<file path="config.mk">
export PLATFORM = asap7
export DESIGN_NAME = jk_bank_ctrl
export DESIGN_NICKNAME = d
export VERILOG_FILES = /design/src/rtl/jk_bank_ctrl.sv
export SDC_FILE = /design/constraint.sdc
export NUM_CORES = 1
export LEC_CHECK = 0
export BUFFER_PORTS_ARGS = -buffer_cell BUFx2_ASAP7_75t_R
export CORE_MARGIN = 2.5
export CORE_UTILIZATION = 49
export CORNER = WC
export CTS_BUF_LIST = BUFx16f_ASAP7_75t_R
export CTS_CLUSTER_SIZE = 24
export DETAILED_ROUTE_END_ITERATION = 7
export MAX_ROUTING_LAYER = M5
export PLACE_DENSITY = 0.79
export SLEW_MARGIN = 20
export SYNTH_ARGS = -nofsm -noshare
export SYNTH_HDL_FRONTEND = slang
export SYNTH_SLANG_ARGS = --single-unit
</file>
<file path="constraint.sdc">
# times in ps, capacitances in fF
create_clock -name clk -period 400 [get_ports clk]
set_clock_uncertainty 20 [all_clocks]
set_input_delay 40 -clock clk [delete_from_list [all_inputs] [get_ports clk]]
set_output_delay 40 -clock clk [all_outputs]
set_load 1 [all_outputs]
</file>
<file path="src/rtl/jk_bank_ctrl.sv">
// Sequencing controller for a bank of JK flops: clear/set/load/toggle/count
// commands over valid/ready, driving J/K from latched command state and live Q.
package jk_bank_ctrl_pkg;
  localparam logic [2:0] OP_NOP   = 3'd0;
  localparam logic [2:0] OP_CLEAR = 3'd1;
  localparam logic [2:0] OP_SET   = 3'd2;
  localparam logic [2:0] OP_LOAD  = 3'd3;
  localparam logic [2:0] OP_TOGL  = 3'd4;
  localparam logic [2:0] OP_UP    = 3'd5;
  localparam logic [2:0] OP_DN    = 3'd6;

  typedef enum logic [1:0] {S_IDLE, S_STEP, S_DONE} state_t;
endpackage

// One bit of J/K drive; carry/borrow say whether all lower Q bits are 1/0.
module jk_bank_ctrl_lane
  import jk_bank_ctrl_pkg::*;
(
  input  logic       en,
  input  logic [2:0] op,
  input  logic       data,
  input  logic       up_carry,
  input  logic       dn_borrow,
  output logic       j,
  output logic       k
);
  always_comb begin
    j = 1'b0;
    k = 1'b0;
    if (en) begin
      case (op)
        OP_CLEAR: k = 1'b1;
        OP_SET:   j = 1'b1;
        OP_LOAD:  begin j = data;      k = ~data;     end
        OP_TOGL:  begin j = data;      k = data;      end
        OP_UP:    begin j = up_carry;  k = up_carry;  end
        OP_DN:    begin j = dn_borrow; k = dn_borrow; end
        default:  ;
      endcase
    end
  end
endmodule

module jk_bank_ctrl
  import jk_bank_ctrl_pkg::*;
#(
  parameter int WIDTH = 4,
  parameter int CNT_W = 8
) (
  input  logic             clk,
  input  logic             reset,
  input  logic             cmd_valid_i,
  output logic             cmd_ready_o,
  input  logic [2:0]       cmd_op_i,
  input  logic [WIDTH-1:0] cmd_data_i,
  input  logic [CNT_W-1:0] cmd_count_i,
  input  logic             abort_i,
  input  logic [WIDTH-1:0] q_i,
  output logic [WIDTH-1:0] j_o,
  output logic [WIDTH-1:0] k_o,
  output logic             busy_o,
  output logic             done_o,
  output logic             aborted_o
);
  typedef struct packed {
    logic [2:0]       op;
    logic [WIDTH-1:0] data;
  } cmd_t;

  state_t           state, state_nxt;
  cmd_t             cmd_q;
  logic [CNT_W-1:0] remaining;
  logic             abort_flag;
  logic             accept, is_cnt, step_en;
  logic [2:0]       acc_op;
  logic [CNT_W-1:0] acc_cnt;
  logic [WIDTH:0]   up_carry, dn_borrow;

  assign accept = cmd_valid_i && cmd_ready_o;
  assign is_cnt = (cmd_op_i == OP_UP) || (cmd_op_i == OP_DN);
  // A zero-length count still takes one step, but as a no-change NOP step.
  assign acc_op  = (is_cnt && cmd_count_i == '0) ? OP_NOP : cmd_op_i;
  assign acc_cnt = (is_cnt && cmd_count_i != '0) ? cmd_count_i : CNT_W'(1);

  always_ff @(posedge clk or negedge reset) begin
    if (!reset) begin
      state      <= S_IDLE;
      cmd_q      <= '{op: OP_NOP, data: '0};
      remaining  <= '0;
      abort_flag <= 1'b0;
    end else begin
      state <= state_nxt;
      case (state)
        S_IDLE: if (accept) begin
          cmd_q      <= '{op: acc_op, data: cmd_data_i};
          remaining  <= acc_cnt;
          abort_flag <= 1'b0;
        end
        S_STEP: begin
          if (abort_i)                       abort_flag <= 1'b1;
          else if (remaining != CNT_W'(1))   remaining  <= remaining - CNT_W'(1);
        end
        default: abort_flag <= 1'b0;
      endcase
    end
  end

  always_comb begin
    state_nxt = state;
    case (state)
      S_IDLE:  if (accept) state_nxt = S_STEP;
      S_STEP:  if (abort_i || remaining == CNT_W'(1)) state_nxt = S_DONE;
      default: state_nxt = S_IDLE;
    endcase
  end

  always_comb begin
    cmd_ready_o = reset && (state == S_IDLE);
    busy_o      = (state != S_IDLE);
    done_o      = (state == S_DONE);
    aborted_o   = (state == S_DONE) && abort_flag;
    step_en     = (state == S_STEP) && !abort_i;
  end

  // Ripple prefix over live Q: carry chain for up-count, borrow chain for down.
  assign up_carry[0]  = 1'b1;
  assign dn_borrow[0] = 1'b1;

  for (genvar i = 0; i < WIDTH; i++) begin : g_lane
    assign up_carry[i+1]  = up_carry[i]  &  q_i[i];
    assign dn_borrow[i+1] = dn_borrow[i] & ~q_i[i];

    jk_bank_ctrl_lane u_lane (
      .en       (step_en),
      .op       (cmd_q.op),
      .data     (cmd_q.data[i]),
      .up_carry (up_carry[i]),
      .dn_borrow(dn_borrow[i]),
      .j        (j_o[i]),
      .k        (k_o[i])
    );
  end
endmodule

</file>
Word-level counts from Yosys, hierarchy flattened

Cells that the tools add are included.

Flip-flop bits (word level): 18
Input port bits: 23
Logic and storage cells: 83

Add/subtract/negate cells: 1
Eq/ne operators: 17
Muxes and demuxes: 28
Bitwise gates (word level): 11
Reductions and logical operators: 21

Operators with widths:

| kind                                                  | count |
|---|---|
| two-way mux 8 bit                                     | 4 |
| case mux 8 bit (2 select lines)                       | 1 |
| == test 3 bit, second input constant                  | 5 |
| case mux 1 bit (5 select lines)                       | 3 |
| case mux 1 bit (4 select lines)                       | 3 |
| two-way mux 1 bit                                     | 10 |
| inequality test 2 bit, second input constant          | 5 |
| == test 8 x 1 -> 1 bit, second input constant         | 1 |
| zero test 8 bit                                       | 1 |
| inequality test 8 x 1 -> 1 bit, second input constant | 1 |
| nonzero test 8 bit                                    | 1 |
| subtractor 8 x 1 -> 8 bit, second input constant      | 1 |
| NOT 1 bit                                             | 7 |
| == test 3 x 2 -> 1 bit, second input constant         | 2 |
| logical AND 1 bit                                     | 6 |
| AND reduction 2 bit                                   | 3 |
| OR reduction 3 bit                                    | 2 |
| bitwise AND 1 bit                                     | 4 |
| two-way mux 2 bit                                     | 2 |
| case mux 1 bit (2 select lines)                       | 2 |
| case mux 2 bit (2 select lines)                       | 1 |
| AND reduction 4 bit                                   | 1 |
| nonzero test 2 bit                                    | 2 |
| == test 3 x 1 -> 1 bit, second input constant         | 1 |
| other kinds (8)                                       | 9 |

Longest topological paths before layout

Gate-level depths: netlist of the first run.

Depth in word-level cells: 6
Depth in mapped cells: 7
Mapped depth without buffers: 6

By module

From an unflattened synthesis of the first run, not the netlist that was laid out.

Cell total of the unflattened synthesis: 187
Area, all modules: 22.278 µm²

Modules (own cells, without submodules):

| module            | instances | cells each | area each (µm²) | seq. area each (µm²) |
|---|---|---|---|---|
| jk_bank_ctrl      | 1         | 119        | 16.155          | 6.823 |
| jk_bank_ctrl_lane | 4         | 17         | 1.531           | 0.000 |

Worst setup path before layout of the first run

OpenSTA, ideal clock, no wires.

Path type: register -> register
Start: register state[0]
End: register remaining[6]
Data arrival time: 384.9 ps
Required time: 342.1 ps
Slack: -42.8 ps
Cell stages (with the launch flop): 8
Buffers on the path: 1
Period minus slack after synthesis: 442.8 ps
Cells stage by stage: DFFASRHQNx1 AND3x1 BUFx3 NAND2x1 OA21x2 INVx6 OA211x2 AOI21x1

Longest elaborated chain between the ends: 5

Ends and longest elaborated chain:

| item                            | line | text |
|---|---|---|
| start: declaration              | 70   | `state_t state, state_nxt;` |
| start signal: assignment        | 92   | `state <= state_nxt;` |
| zero test 2 bit                 | 118  | `cmd_ready_o = reset && (state == S_IDLE);` |
| logical AND 1 bit               | 118  |  |
| net cmd_ready_o                 | 53   | `output logic cmd_ready_o,` |
| logical AND 1 bit               | 79   | `assign accept = cmd_valid_i && cmd_ready_o;` |
| inequality test 2 bit (no line) | n/a  |  |
| AND reduction 4 bit (no line)   | n/a  |  |
| end signal: assignment          | 96   | `remaining <= acc_cnt;` |
| end signal: assignment          | 101  | `else if (remaining != CNT_W'(1)) remaining <= remaining - CNT_W'(1);` |
| end: declaration                | 72   | `logic [CNT_W-1:0] remaining;` |

The timed path passes the listed nets, and every way through them passes these cells.
A chain may end at the register's enable or synchronous reset.

Final worst setup path of the first run

Start: register cmd_q[5] (netlist bit)
End: output port j_o[1]

Longest elaborated chain between the ends: 4

Ends and longest elaborated chain:

| item                                                           | line | text |
|---|---|---|
| start: declaration                                             | 71   | `cmd_t cmd_q;` |
| start signal: assignment                                       | 88   | `cmd_q <= '{op: OP_NOP, data: '0};` |
| start signal: assignment                                       | 95   | `cmd_q <= '{op: acc_op, data: cmd_data_i};` |
| == test 3 x 2 -> 1 bit / == test 3 bit (equally long branches) | 31   | `case (op)` |
| OR reduction 2 bit (no line)                                   | n/a  |  |
| case mux 1 bit (4 select lines) *                              | 31   |  |
| two-way mux 1 bit *                                            | 30   | `if (en) begin` |
| end: declaration                                               | 59   | `output logic [WIDTH-1:0] j_o,` |

Every way passes the cells marked *; elsewhere a longest branch is shown, timed or not.

==> qor.yml, run 1 <==
critical_path:
  start_kind: "register"
  cp.arrival_ps: 376
  crit_slowest_cell: "DFFASRHQNx1"
  crit_path_max_fanout: 5
  critical_path_class: "reg2out"
  cp-end-kind: "primary output"
  critical-path-max-stage-delay_ps: 100
  crit_chain: "BUFx6f, NAND2x2, OA211x2, OR3x1, AOI21x1, BUFx3"
  cp.required_ps: 340
pwr:
  clkPwrFrac_pct: 21.2
  p_seq_share_pct: 26.4
  sw_frac_of_total_pct: 35.8
  p_int_mw: 0.175
  power_leakage_nw: 310
  power.density_nw_per_um2: 9780
  combPwrFrac_pct: 52.4
  ir_drop_mv: 4.05
  switching_power_mw: 0.0977
  totalPowerFinal_mw: 0.273
yosys:
  synthFlopType: "DFFASRHQNx1"
  synth_warnings: 1
  yosys.area_share.simple_pct: 22.5
  yosys.area_share.xor_xnor_pct: 0.812
  synth_comb_area_leader: "compound AO/OA/AOI/OAI gates"
  synthTopCellsByArea: "DFFASRHQNx1 (35%), AO21x1 (8.4%), AND3x1 (5.3%), AO22x1 (5.3%), BUFx2 (4.8%)"
  synthArstFlopShare_pct: 100
  yosys.area_share.adder_pct: 0
  synth_top_cell_area_share_pct: 34.6
  ys_ff_latch: 18
  yosysTopAreaCell: "DFFASRHQNx1"
  avgSynthCellArea_um2: 0.125
  yosysMostFrequentCell: "AO21x1"
  postSynthCellCount: 158
  netlist_top_cells_count: "AO21x1 (19), DFFASRHQNx1 (18), INVx1 (18)"
  synth.distinct_cells: 27
  ys_seq_area_share_pct: 34.6
  synth-compound-area-share_pct: 32.1
  synthesis.area_um2: 19.7
clock_network:
  cts.sinks: 18
  clk_pin_slew_ps: 14
  clock-root-buffer: "BUFx16f"
  cts_tree: "done"
  clockBufferDepth: 2
  numCtsBuffers: 3
  cts_hold_buf: 0
  clk_latency_ps: 50
  htreeDepth: 1
route:
  routed_wl_um: 541
  drt_iter0_markers: 56
  wl_per_cell_um: 1.95
  drtAntennaViolNets: 0
  drc: 0
  vias: 1845
  via_per_inst: 6.64
  dr.pass1.iters: 2
timing:
  timing.fmax_ghz: 2.29
  worst_slack_ps: -35.9
  setup_viol_count_final: 10
  grt_setup_unrepaired: "yes"
  worstMarginPinSlew_ps: 124
  relSlewSlack_pct: 61.3
  final_max_slew_viol_count: 0
  period_share_pct: 109
  period_needed_ps: 436
  hold_viol_final: 0
finish:
  fin_nets: 258
  drive_above_1_share_pct: 45.7
  final_util_pct: 75.0
  fin_cells: 278
  insertedDiodeCount: 0
  fill_cells: 187
  area_growth_pct: 41.4
global_route:
  gr-usage-all-layers_pct: 6.59
  overflow: 0
  grt_pass1_vias: 1678
  grt_pass1_wl_um: 827
  grt_start_max_net_pins: 19
place:
  io_buffer_count: 33
  hpwl_um: 405
  gp_congestion: 0.546
  dp.cells: 260
floorplan:
  die_x_um: 11.3
  dieArea_um2: 129
  rows: 22
  die_y_um: 11.3
  coreArea_um2: 37.2
  start_util_pct: 53.1
  io_pins: 35
flow_run:
  cap_violations: 0
run_status:
  violations: "negative setup slack"
  outcome: "complete, but fails checks"
worst_hold_path:
  hold_class: "in2reg"
kinds of logic after synthesis:
logic type / Yosys count
flops: 18
xor+xnor: 1
other cells: 1
simple gates: 47
buf+inv: 33
compound gates: 58
cell usage in the layout, fill, tap and decap left out, types with 8 or more instances in the layout:
| cell type | n |
|---|---|
| BUFx2 | 46 |
| AO21x1 | 19 |
| DFFASRHQNx1 | 18 |
| TIEHIx1 | 18 |
| BUFx3 | 18 |
| INVx1 | 15 |
| AND3x1 | 11 |
| AO22x1 | 8 |
path summary, 6_finish.rpt:
kind	startpoint	to	slack [ps]	cells after the start
setup / recovery	cmd_q[5]$_DFFE_PN0P_	j_o[1]	-36	6
hold / removal	cmd_data_i[1]	cmd_q[1]$_DFFE_PN0P_	3	2
setup reg to reg	state[0]$_DFFE_PN0P_	remaining[6]$_DFFE_PN0P_	-2	7
hold reg to reg	remaining[7]$_DFFE_PN0P_	remaining[7]$_DFFE_PN0P_	75	1
max in group asynchronous	reset	remaining[7]$_DFFE_PN0P_	311	2
min in group asynchronous	reset	remaining[1]$_DFFE_PN0P_	17	2
final cells by class:
cell class                      count  area (um2)  share of cell area, %
Tap cell                           44        1.28                   4.60
Tie cell                           18       0.787                   2.82
Multi-Input combinational cell    106        11.4                   40.7
Inverter                           19       0.977                   3.50
Clock buffer                        3       0.962                   3.45
Sequential cell                    18        6.82                   24.5
Timing Repair Buffer               69        5.66                   20.3
Clock inverter                      1      0.0583                  0.209
per-layer routing:
metal / routed length, um / GRT usage [%] / vias up
M6: 0 / - / 0
M5: 31 / 2.05 / 0
M3: 261 / 10.1 / 151
M7: 0 / - / -
M2: 173 / 9.80 / 978
M1: - / - / 692
M4: 75 / 2.78 / 24
through the flow:
stage          setup slack [ps]  cell area [um2]  hold slack, ps  setup TNS, ps
2_1_floorplan             -27.3             20.7           -8.25          -64.3
3_3_place_gp              0.256             25.0            57.1              0
3_5_place_dp              -7.26             25.0            59.3          -11.5
4_1_cts                   -28.8             27.2            4.08           -145
5_1_grt                   -46.6             27.9            4.08           -294
6_report                  -35.9             27.9            3.38           -180
power groups by stage:
stage	logic (mW)	registers, mW	clock network [mW]
finish	0.143	0.0720	0.0578
global route	0.149	0.0730	0.0596
CTS	0.134	0.0716	0.0578
detailed placement	0.120	0.0718	0
global placement	0.118	0.0713	0
floorplan	0.0854	0.0758	0
sequential cells by signal (all words and copies together) (netlist names):
signal	count
cmd_q	7
state	2
abort_flag	1
remaining	8
worst max-delay path, delay by kind of cell, from the launching register on:
kind / cells / cell delay [ps]
flip-flops: 1 / 100
AO/OA/AOI/OAI: 2 / 80
AND/OR/NAND/NOR: 2 / 72
buffers and inverters: 2 / 72
timing repair:
item / CTS / global route
setup endpoints to repair: 10 / 11
cloned: 1 / 0
gates resized for setup: 18 / 13
pin swaps: 10 / 7
setup buffers: 8 / 5
No activity file was read; power rests on OpenSTA's default activity.
==> inputs of run 2 (changes only) <==
--- a/config.mk
+++ b/config.mk
@@ -7,7 +7,7 @@
 export LEC_CHECK = 0
 export BUFFER_PORTS_ARGS = -buffer_cell BUFx2_ASAP7_75t_R
 export CORE_MARGIN = 2.5
-export CORE_UTILIZATION = 49
+export CORE_UTILIZATION = 50
 export CORNER = WC
 export CTS_BUF_LIST = BUFx16f_ASAP7_75t_R
 export CTS_CLUSTER_SIZE = 24
@@ -17,4 +17,6 @@
 export SLEW_MARGIN = 20
 export SYNTH_ARGS = -nofsm -noshare
 export SYNTH_HDL_FRONTEND = slang
+export SYNTH_HIERARCHICAL = 1
+export SYNTH_MINIMUM_KEEP_SIZE = 0
 export SYNTH_SLANG_ARGS = --single-unit
==> qor.yml, run 2 <==
pwr:
  power.density_nw_per_um2: 9290  # -5.0%
  power_leakage_nw: 327  # +5.4%
  ir_drop_mv: 4.03  # -0.33%
timing:
  holdWs_ps: 3.87  # +0.490 ps
  hold_viol_final: 0  # unchanged
  worst_slack_ps: -18.1  # +17.8 ps
  timing.fmax_ghz: 2.39  # +4.3%
  setup_viol_count_final: 11  # +1
  worstMarginPinSlew_ps: 120  # -4.12 ps
  grt_setup_unrepaired: "yes"
  relSlewSlack_pct: 62.6  # +1.3 points
  final_max_slew_viol_count: 0  # unchanged
  period_needed_ps: 418  # -17.8 ps
  period_share_pct: 105  # -4.4 points
worst_hold_path:
  hold_class: "in2reg"
clock_network:
  clock-root-buffer: "BUFx16f"
  numCtsBuffers: 3  # unchanged
  clk_latency_ps: 50  # about the same
  htreeDepth: 1  # unchanged
  cts.sinks: 18  # unchanged
  clk_pin_slew_ps: 14  # about the same
  cts_tree: "done"
  clockBufferDepth: 2  # unchanged
  cts_hold_buf: 0  # unchanged
yosys:
  ys_seq_area_share_pct: 30.6  # -3.9 points
  synth.distinct_cells: 27  # unchanged
  postSynthCellCount: 187  # +18%
  ys_ff_latch: 18  # unchanged
  synth_warnings: 36  # +35
  netlist_top_cells_count: "AO21x1 (37), INVx1 (31), DFFASRHQNx1 (18)"
  yosys.area_share.adder_pct: 0  # unchanged
  synth_top_cell_area_share_pct: 30.6  # -3.9 points
  synth_comb_area_leader: "compound AO/OA/AOI/OAI gates"
  avgSynthCellArea_um2: 0.119  # -4.6%
  synthFlopType: "DFFASRHQNx1"
  synthesis.area_um2: 22.3  # +13%
  synthTopCellsByArea: "DFFASRHQNx1 (31%), AO21x1 (15%), OA21x2 (6.4%), INVx1 (6.1%), AND3x1 (5.9%)"
  synth-compound-area-share_pct: 34.4  # +2.3 points
  yosysMostFrequentCell: "AO21x1"
  synthArstFlopShare_pct: 100  # unchanged
  yosys.area_share.simple_pct: 21.1  # -1.5 points
  yosys.area_share.xor_xnor_pct: 0.720  # -0.093 points
  yosysTopAreaCell: "DFFASRHQNx1"
finish:
  fin_cells: 318  # +14%
  seqCellArea_um2: 6.82  # unchanged
  largest_reg_flops: 8  # unchanged
  fin_nets: 296  # +15%
  area_growth_pct: 33.4
  final_cell_mix: "BUFx2 (63), AO21x1 (37), INVx1 (29), TIEHIx1 (22), DFFASRHQNx1 (18)"
  top_register: "remaining"
  multi_input_area_um2: 12.5  # +10%
  insertedDiodeCount: 0  # unchanged
  final_common_cell: "BUFx2"
  drive_above_1_share_pct: 43.0  # -2.7 points
  fill_cells: 222  # +19%
  top_regs: "remaining (8), cmd_q (7), state (2)"
route:
  drtAntennaViolNets: 0  # unchanged
  drt-m2-wl_um: 178  # +2.9%
  m4_length_um: 62  # -17%
  vias: 1927  # +4.4%
  wl_m3_um: 226  # -13%
  drt_iter0_markers: 62  # +11%
  via_per_inst: 6.06  # -8.7%
  wl_per_cell_um: 1.58  # -19%
  dr.pass1.iters: 2  # unchanged
  drc: 0  # unchanged
  routed_wl_um: 504  # -6.8%
floorplan:
  start_util_pct: 54.5  # +1.4 points
  rows: 23  # +4.5%
  coreArea_um2: 40.9  # +10%
  die_x_um: 11.7  # +2.9%
  dieArea_um2: 136  # +5.9%
  io_pins: 35  # unchanged
  die_y_um: 11.7  # +2.9%
critical_path:
  critical_path_class: "reg2out"
  start_kind: "register"
  crit_path_max_fanout: 13  # +8
  cp.arrival_ps: 358  # -18 ps
  cp-end-kind: "primary output"
  cp.required_ps: 340  # about the same
flow_run:
  cap_violations: 0  # unchanged
global_route:
  gr-usage-all-layers_pct: 5.76  # -0.83 points
  grt_pass1_vias: 1736  # +3.5%
  grt_start_max_net_pins: 19  # unchanged
  grt_pass1_wl_um: 789  # -4.6%
  overflow: 0  # unchanged
place:
  io_buffer_count: 33  # unchanged
  dp.cells: 302  # +16%
  hpwl_um: 405  # -0.12%
  gp_congestion: 0.563  # +3.2%
run_status:
  outcome: "complete, but fails checks"
  violations: "negative setup slack"
-- run 2: changes by cell type in the layout (fill, tap and decap cells not counted), sizes merged, moves of 4 or more --
cell   delta
AO32      -4
INV      +13
TIEHI     +4
NAND2     -5
AO21     +18
OA21      +8
AND2      +4
AO22      -5
-- run 2: path summary, 6_finish.rpt --
kind                                           from  slack (ps)  depth (start not counted)                       end
min in group asynchronous                     reset          16                          2  remaining[2]$_DFFE_PN0P_
max                            cmd_q[5]$_DFFE_PN0P_         -18                          6                    k_o[0]
min reg2reg                remaining[5]$_DFFE_PN0P_          88                          2  remaining[5]$_DFFE_PN0P_
max reg2reg                remaining[5]$_DFFE_PN0P_         -14                          6  remaining[5]$_DFFE_PN0P_
max in group asynchronous                     reset         316                          2      cmd_q[0]$_DFFE_PN0P_
min                                     cmd_op_i[2]           4                          2      cmd_q[6]$_DFFE_PN0P_
-- run 2: per-stage QoR --
stage               cell area, um2  setup slack [ps]  TNS (ps)  utilization (%)  power [mW]
floorplan                     23.2             -32.8     -77.4                -       0.176
global placement              27.6             -8.79     -17.2             67.4       0.207
detailed placement            27.6             -16.0     -35.7             67.4       0.209
CTS                           29.4             -17.6      -139             71.8       0.273
global route                  29.7             -25.1      -225             72.7       0.287
finish                        29.7             -18.1      -133             72.7       0.276
-- run 2: power by group --
part	switching [mW]	internal, mW
sequential	0.00839	0.0601
combinational	0.0728	0.0774
clock	0.0161	0.0410
-- run 2: worst max-delay path, stage by stage, from the launching register on --
cell	delay, ps
DFFASRHQNx1	95
INVx3	37
BUFx2	47
OAI21x1	19
OA21x2	28
OA211x2	47
BUFx2	32
-- run 2: layout make-up --
type | count | area share (%)
Inverter | 32 | 5.39
Sequential cell | 18 | 23.0
Timing Repair Buffer | 71 | 18.4
Clock inverter | 1 | 0.196
Clock buffer | 3 | 3.24
Tap cell | 46 | 4.51
Tie cell | 22 | 3.24
Multi-Input combinational cell | 125 | 42.1
-- run 2: layer usage --
layer	GRT usage, %	share of wire, %	up-vias
M6	-	0	0
M2	8.99	35	1002
M1	-	-	791
M5	2.31	7.3	0
M7	-	0	-
M3	8.30	45	110
M4	2.06	12	24
-- run 2: logic make-up (layout without fill, tap and decap cells) --
| kind of cell | Yosys count | after routing |
|---|---|---|
| other | 1 | 22 |
| and+or+nand+nor | 48 | 48 |
| AOI/OAI and AO/OA | 76 | 76 |
| DFF | 18 | 18 |
| xor gates and xnor gates | 1 | 1 |
| buffers and inverters | 43 | 107 |
-- run 2: timing repair --
| action | CTS | global route |
|---|---|---|
| pin swaps | 6 | 1 |
| setup buffers | 7 | 5 |
| resized for setup | 11 | 0 |
| endpoints found under the setup margin | 11 | 12 |
==> inputs of run 3 (changes only) <==
--- a/config.mk
+++ b/config.mk
@@ -5,15 +5,16 @@
 export SDC_FILE = /design/constraint.sdc
 export NUM_CORES = 1
 export LEC_CHECK = 0
+export ABC_AREA = 1
 export BUFFER_PORTS_ARGS = -buffer_cell BUFx2_ASAP7_75t_R
 export CORE_MARGIN = 2.5
-export CORE_UTILIZATION = 50
+export CORE_UTILIZATION = 52
 export CORNER = WC
 export CTS_BUF_LIST = BUFx16f_ASAP7_75t_R
 export CTS_CLUSTER_SIZE = 24
 export DETAILED_ROUTE_END_ITERATION = 7
 export MAX_ROUTING_LAYER = M5
-export PLACE_DENSITY = 0.79
+export PLACE_DENSITY = 0.81
 export SLEW_MARGIN = 20
 export SYNTH_ARGS = -nofsm -noshare
 export SYNTH_HDL_FRONTEND = slang
==> qor.yml, run 3 <==
run_status:
  outcome: "complete, but fails checks"
  violations: "negative setup slack"
place:
  hpwl_um: 425  # +5.1%
  gp_congestion: 0.604  # +7.2%
  io_buffer_count: 33  # unchanged
finish:
  drive_above_1_share_pct: 31.4  # -12 points
  fin_nets: 336  # +14%
  insertedDiodeCount: 0  # unchanged
  final_cell_mix: "BUFx2 (47), NAND2x1 (46), INVx1 (32), NOR2x1 (28)"
  largest_reg_flops: 8  # unchanged
  top_register: "remaining"
  final_common_cell: "BUFx2"
  area_growth_pct: 31.8
  top_regs: "remaining (8), cmd_q (7), state (2)"
route:
  via_per_inst: 5.69  # -6.1%
  drt_iter0_markers: 39  # -37%
  drtAntennaViolNets: 0  # unchanged
  dr.pass1.iters: 4  # +2
  wl_per_cell_um: 1.45  # -8.5%
  routed_wl_um: 525  # +4.2%
  vias: 2060  # +6.9%
  drc: 0  # unchanged
timing:
  worst_slack_ps: -8.55  # +9.52 ps
  setup_viol_count_final: 8  # -3
  period_needed_ps: 409  # -9.52 ps
  worstMarginPinSlew_ps: 125  # +5.64 ps
  finalSetupTns_ps: -37.0  # +96.4 ps
  relSlewSlack_pct: 60.8  # -1.8 points
  holdWs_ps: 9.42  # +5.54 ps
  timing.fmax_ghz: 2.45  # +2.3%
  hold_viol_final: 0  # unchanged
  period_share_pct: 102  # -2.4 points
  grt_setup_unrepaired: "yes"
  final_max_slew_viol_count: 0  # unchanged
critical_path:
  cp.required_ps: 340  # about the same
  path_common_cell: "NOR2x1"
  cp.buffers_inverters: 4  # +1
  crit_path_max_fanout: 8  # -5
  critical-path-max-stage-delay_ps: 91  # -4 ps
  start_kind: "register"
  cp.arrival_ps: 349  # -10 ps
  crit_chain: "INVx1, BUFx6f, INVx2, NAND2x1, NOR2x1, NOR2x1, AOI21x1, BUFx2"
  cp-end-kind: "primary output"
  critical_path_class: "reg2out"
  crit_slowest_cell: "DFFASRHQNx1"
  path_delay_family: "buffers and inverters"
pwr:
  power_leakage_nw: 365  # +11%
  ir_drop_mv: 2.89  # -28%
  power.density_nw_per_um2: 11300  # +21%
clock_network:
  clock-root-buffer: "BUFx16f"
  clockBufferDepth: 2  # unchanged
  htreeDepth: 1  # unchanged
  cts.sinks: 18  # unchanged
  clk_pin_slew_ps: 14  # about the same
  numCtsBuffers: 3  # unchanged
  clk_latency_ps: 51  # about the same
  cts_tree: "done"
floorplan:
  dieArea_um2: 146  # +7.4%
  die_x_um: 12.1  # +3.6%
  die_y_um: 12.1  # +3.6%
  rows: 25  # +8.7%
  start_util_pct: 55.3  # +0.84 points
  coreArea_um2: 47.4  # +16%
  io_pins: 35  # unchanged
global_route:
  gr-usage-all-layers_pct: 5.72  # -0.041 points
  grtUsagem4_pct: 1.94  # -0.12 points
  grtUsagem2_pct: 8.98  # about the same
  overflow: 0  # unchanged
  grt_pass1_wl_um: 861  # +9.1%
  grt-busiest-layer: "M2"
  m3_usage_pct: 8.70  # +0.40 points
  grt_start_max_net_pins: 19  # unchanged
  grt_pass1_vias: 1963  # +13%
yosys:
  ys_seq_area_share_pct: 26.0  # -4.6 points
  netlist_top_cells_count: "NAND2x1 (48), INVx1 (34), NOR2x1 (28)"
  synthesis.area_um2: 26.2  # +18%
  synth.distinct_cells: 23  # -15%
  ys_ff_latch: 18  # unchanged
  synth_top_cell_area_share_pct: 26.0  # -4.6 points
  postSynthCellCount: 231  # +24%
  synthTopCellsByArea: "DFFASRHQNx1 (26%), NAND2x1 (16%), NOR2x1 (9.3%), OAI21x1 (8.9%), AOI21x1 (7.6%)"
  yosysMostFrequentCell: "NAND2x1"
  synth_warnings: 36  # unchanged
  synthFlopType: "DFFASRHQNx1"
  avgSynthCellArea_um2: 0.113  # -4.8%
  synthArstFlopShare_pct: 100  # unchanged
  yosysTopAreaCell: "DFFASRHQNx1"
worst_hold_path:
  hold_class: "in2reg"
flow_run:
  cap_violations: 0  # unchanged
## run 3: changes by cell type after synthesis, sizes merged, moves of 4 or more
cell,previous run,this run
AO21,37,6
AOI21,4,17
AOI211,0,4
BUF,11,3
INV,32,45
NAND2,3,48
NOR2,4,30
NOR3,0,4
OA21,14,3
OA211,10,0
OAI21,7,20
OR3,6,0
## run 3: cells by family (layout without fill, tap and decap cells)
family	Yosys count	in the layout	share of synthesized area [%]
simple gates	109	109	38.5
compound gates	53	53	24.0
buf+inv	48	110	10.1
flops	18	18	26.0
xor+xnor	2	2	1.22
other cells	1	20	0.167
## run 3: layout make-up
type	count	area [um2]
multi-input cells	164	16.8
tie cells	20	0.875
inverters	45	2.35
clock buffers	3	0.962
flip-flops and latches	18	6.82
clock inverters	1	0.0583
repair buffers	61	5.19
fillers	264	12.9
well taps	50	1.46
## run 3: final timing paths
kind	startpoint	slack, ps	end	cells after the start
max	cmd_q[4]$_DFFE_PN0P_	-9	k_o[3]	8
min	cmd_op_i[1]	9	cmd_q[5]$_DFFE_PN0P_	3
max reg2reg	state[1]$_DFFE_PN0P_	17	remaining[3]$_DFFE_PN0P_	7
min reg2reg	cmd_q[6]$_DFFE_PN0P_	83	cmd_q[6]$_DFFE_PN0P_	2
max in group asynchronous	reset	311	remaining[6]$_DFFE_PN0P_	2
min in group asynchronous	reset	16	remaining[4]$_DFFE_PN0P_	2
## run 3: per-stage QoR
stage	worst slack [ps]	power, mW	utilization (%)	area [um2]	cells
floorplan	-3.01	0.265	-	27.0	250
global placement	17.2	0.297	66.7	31.6	341
detailed placement	11.6	0.301	66.7	31.6	341
CTS	-4.64	0.383	71.9	34.1	359
global route	-20.0	0.407	72.9	34.5	362
finish	-8.55	0.389	72.9	34.5	362
## run 3: worst min-delay path: stages
cell     delay, ps
BUFx2           26
NAND2x1         20
OAI22x1         13
## run 3: timing repair
action	4_1_cts	5_1_grt
pin swaps	3	2
endpoints found under the setup margin	8	16
cloned	1	0
resized for setup	7	9
hold buffers	0	0
setup buffers	13	3
## run 3: layer usage
layer / up-vias / routed length (um)
M7: - / 0
M6: 0 / 0
M5: 0 / 31
M4: 23 / 51
M3: 91 / 250
M2: 1080 / 191
M1: 866 / -
## run 3: report_power, final
group / leakage [nW] / internal, mW / switching [mW]
Sequential: 39.5 / 0.0628 / 0.0140
Combinational: 303 / 0.108 / 0.147
Clock: 21.9 / 0.0410 / 0.0168
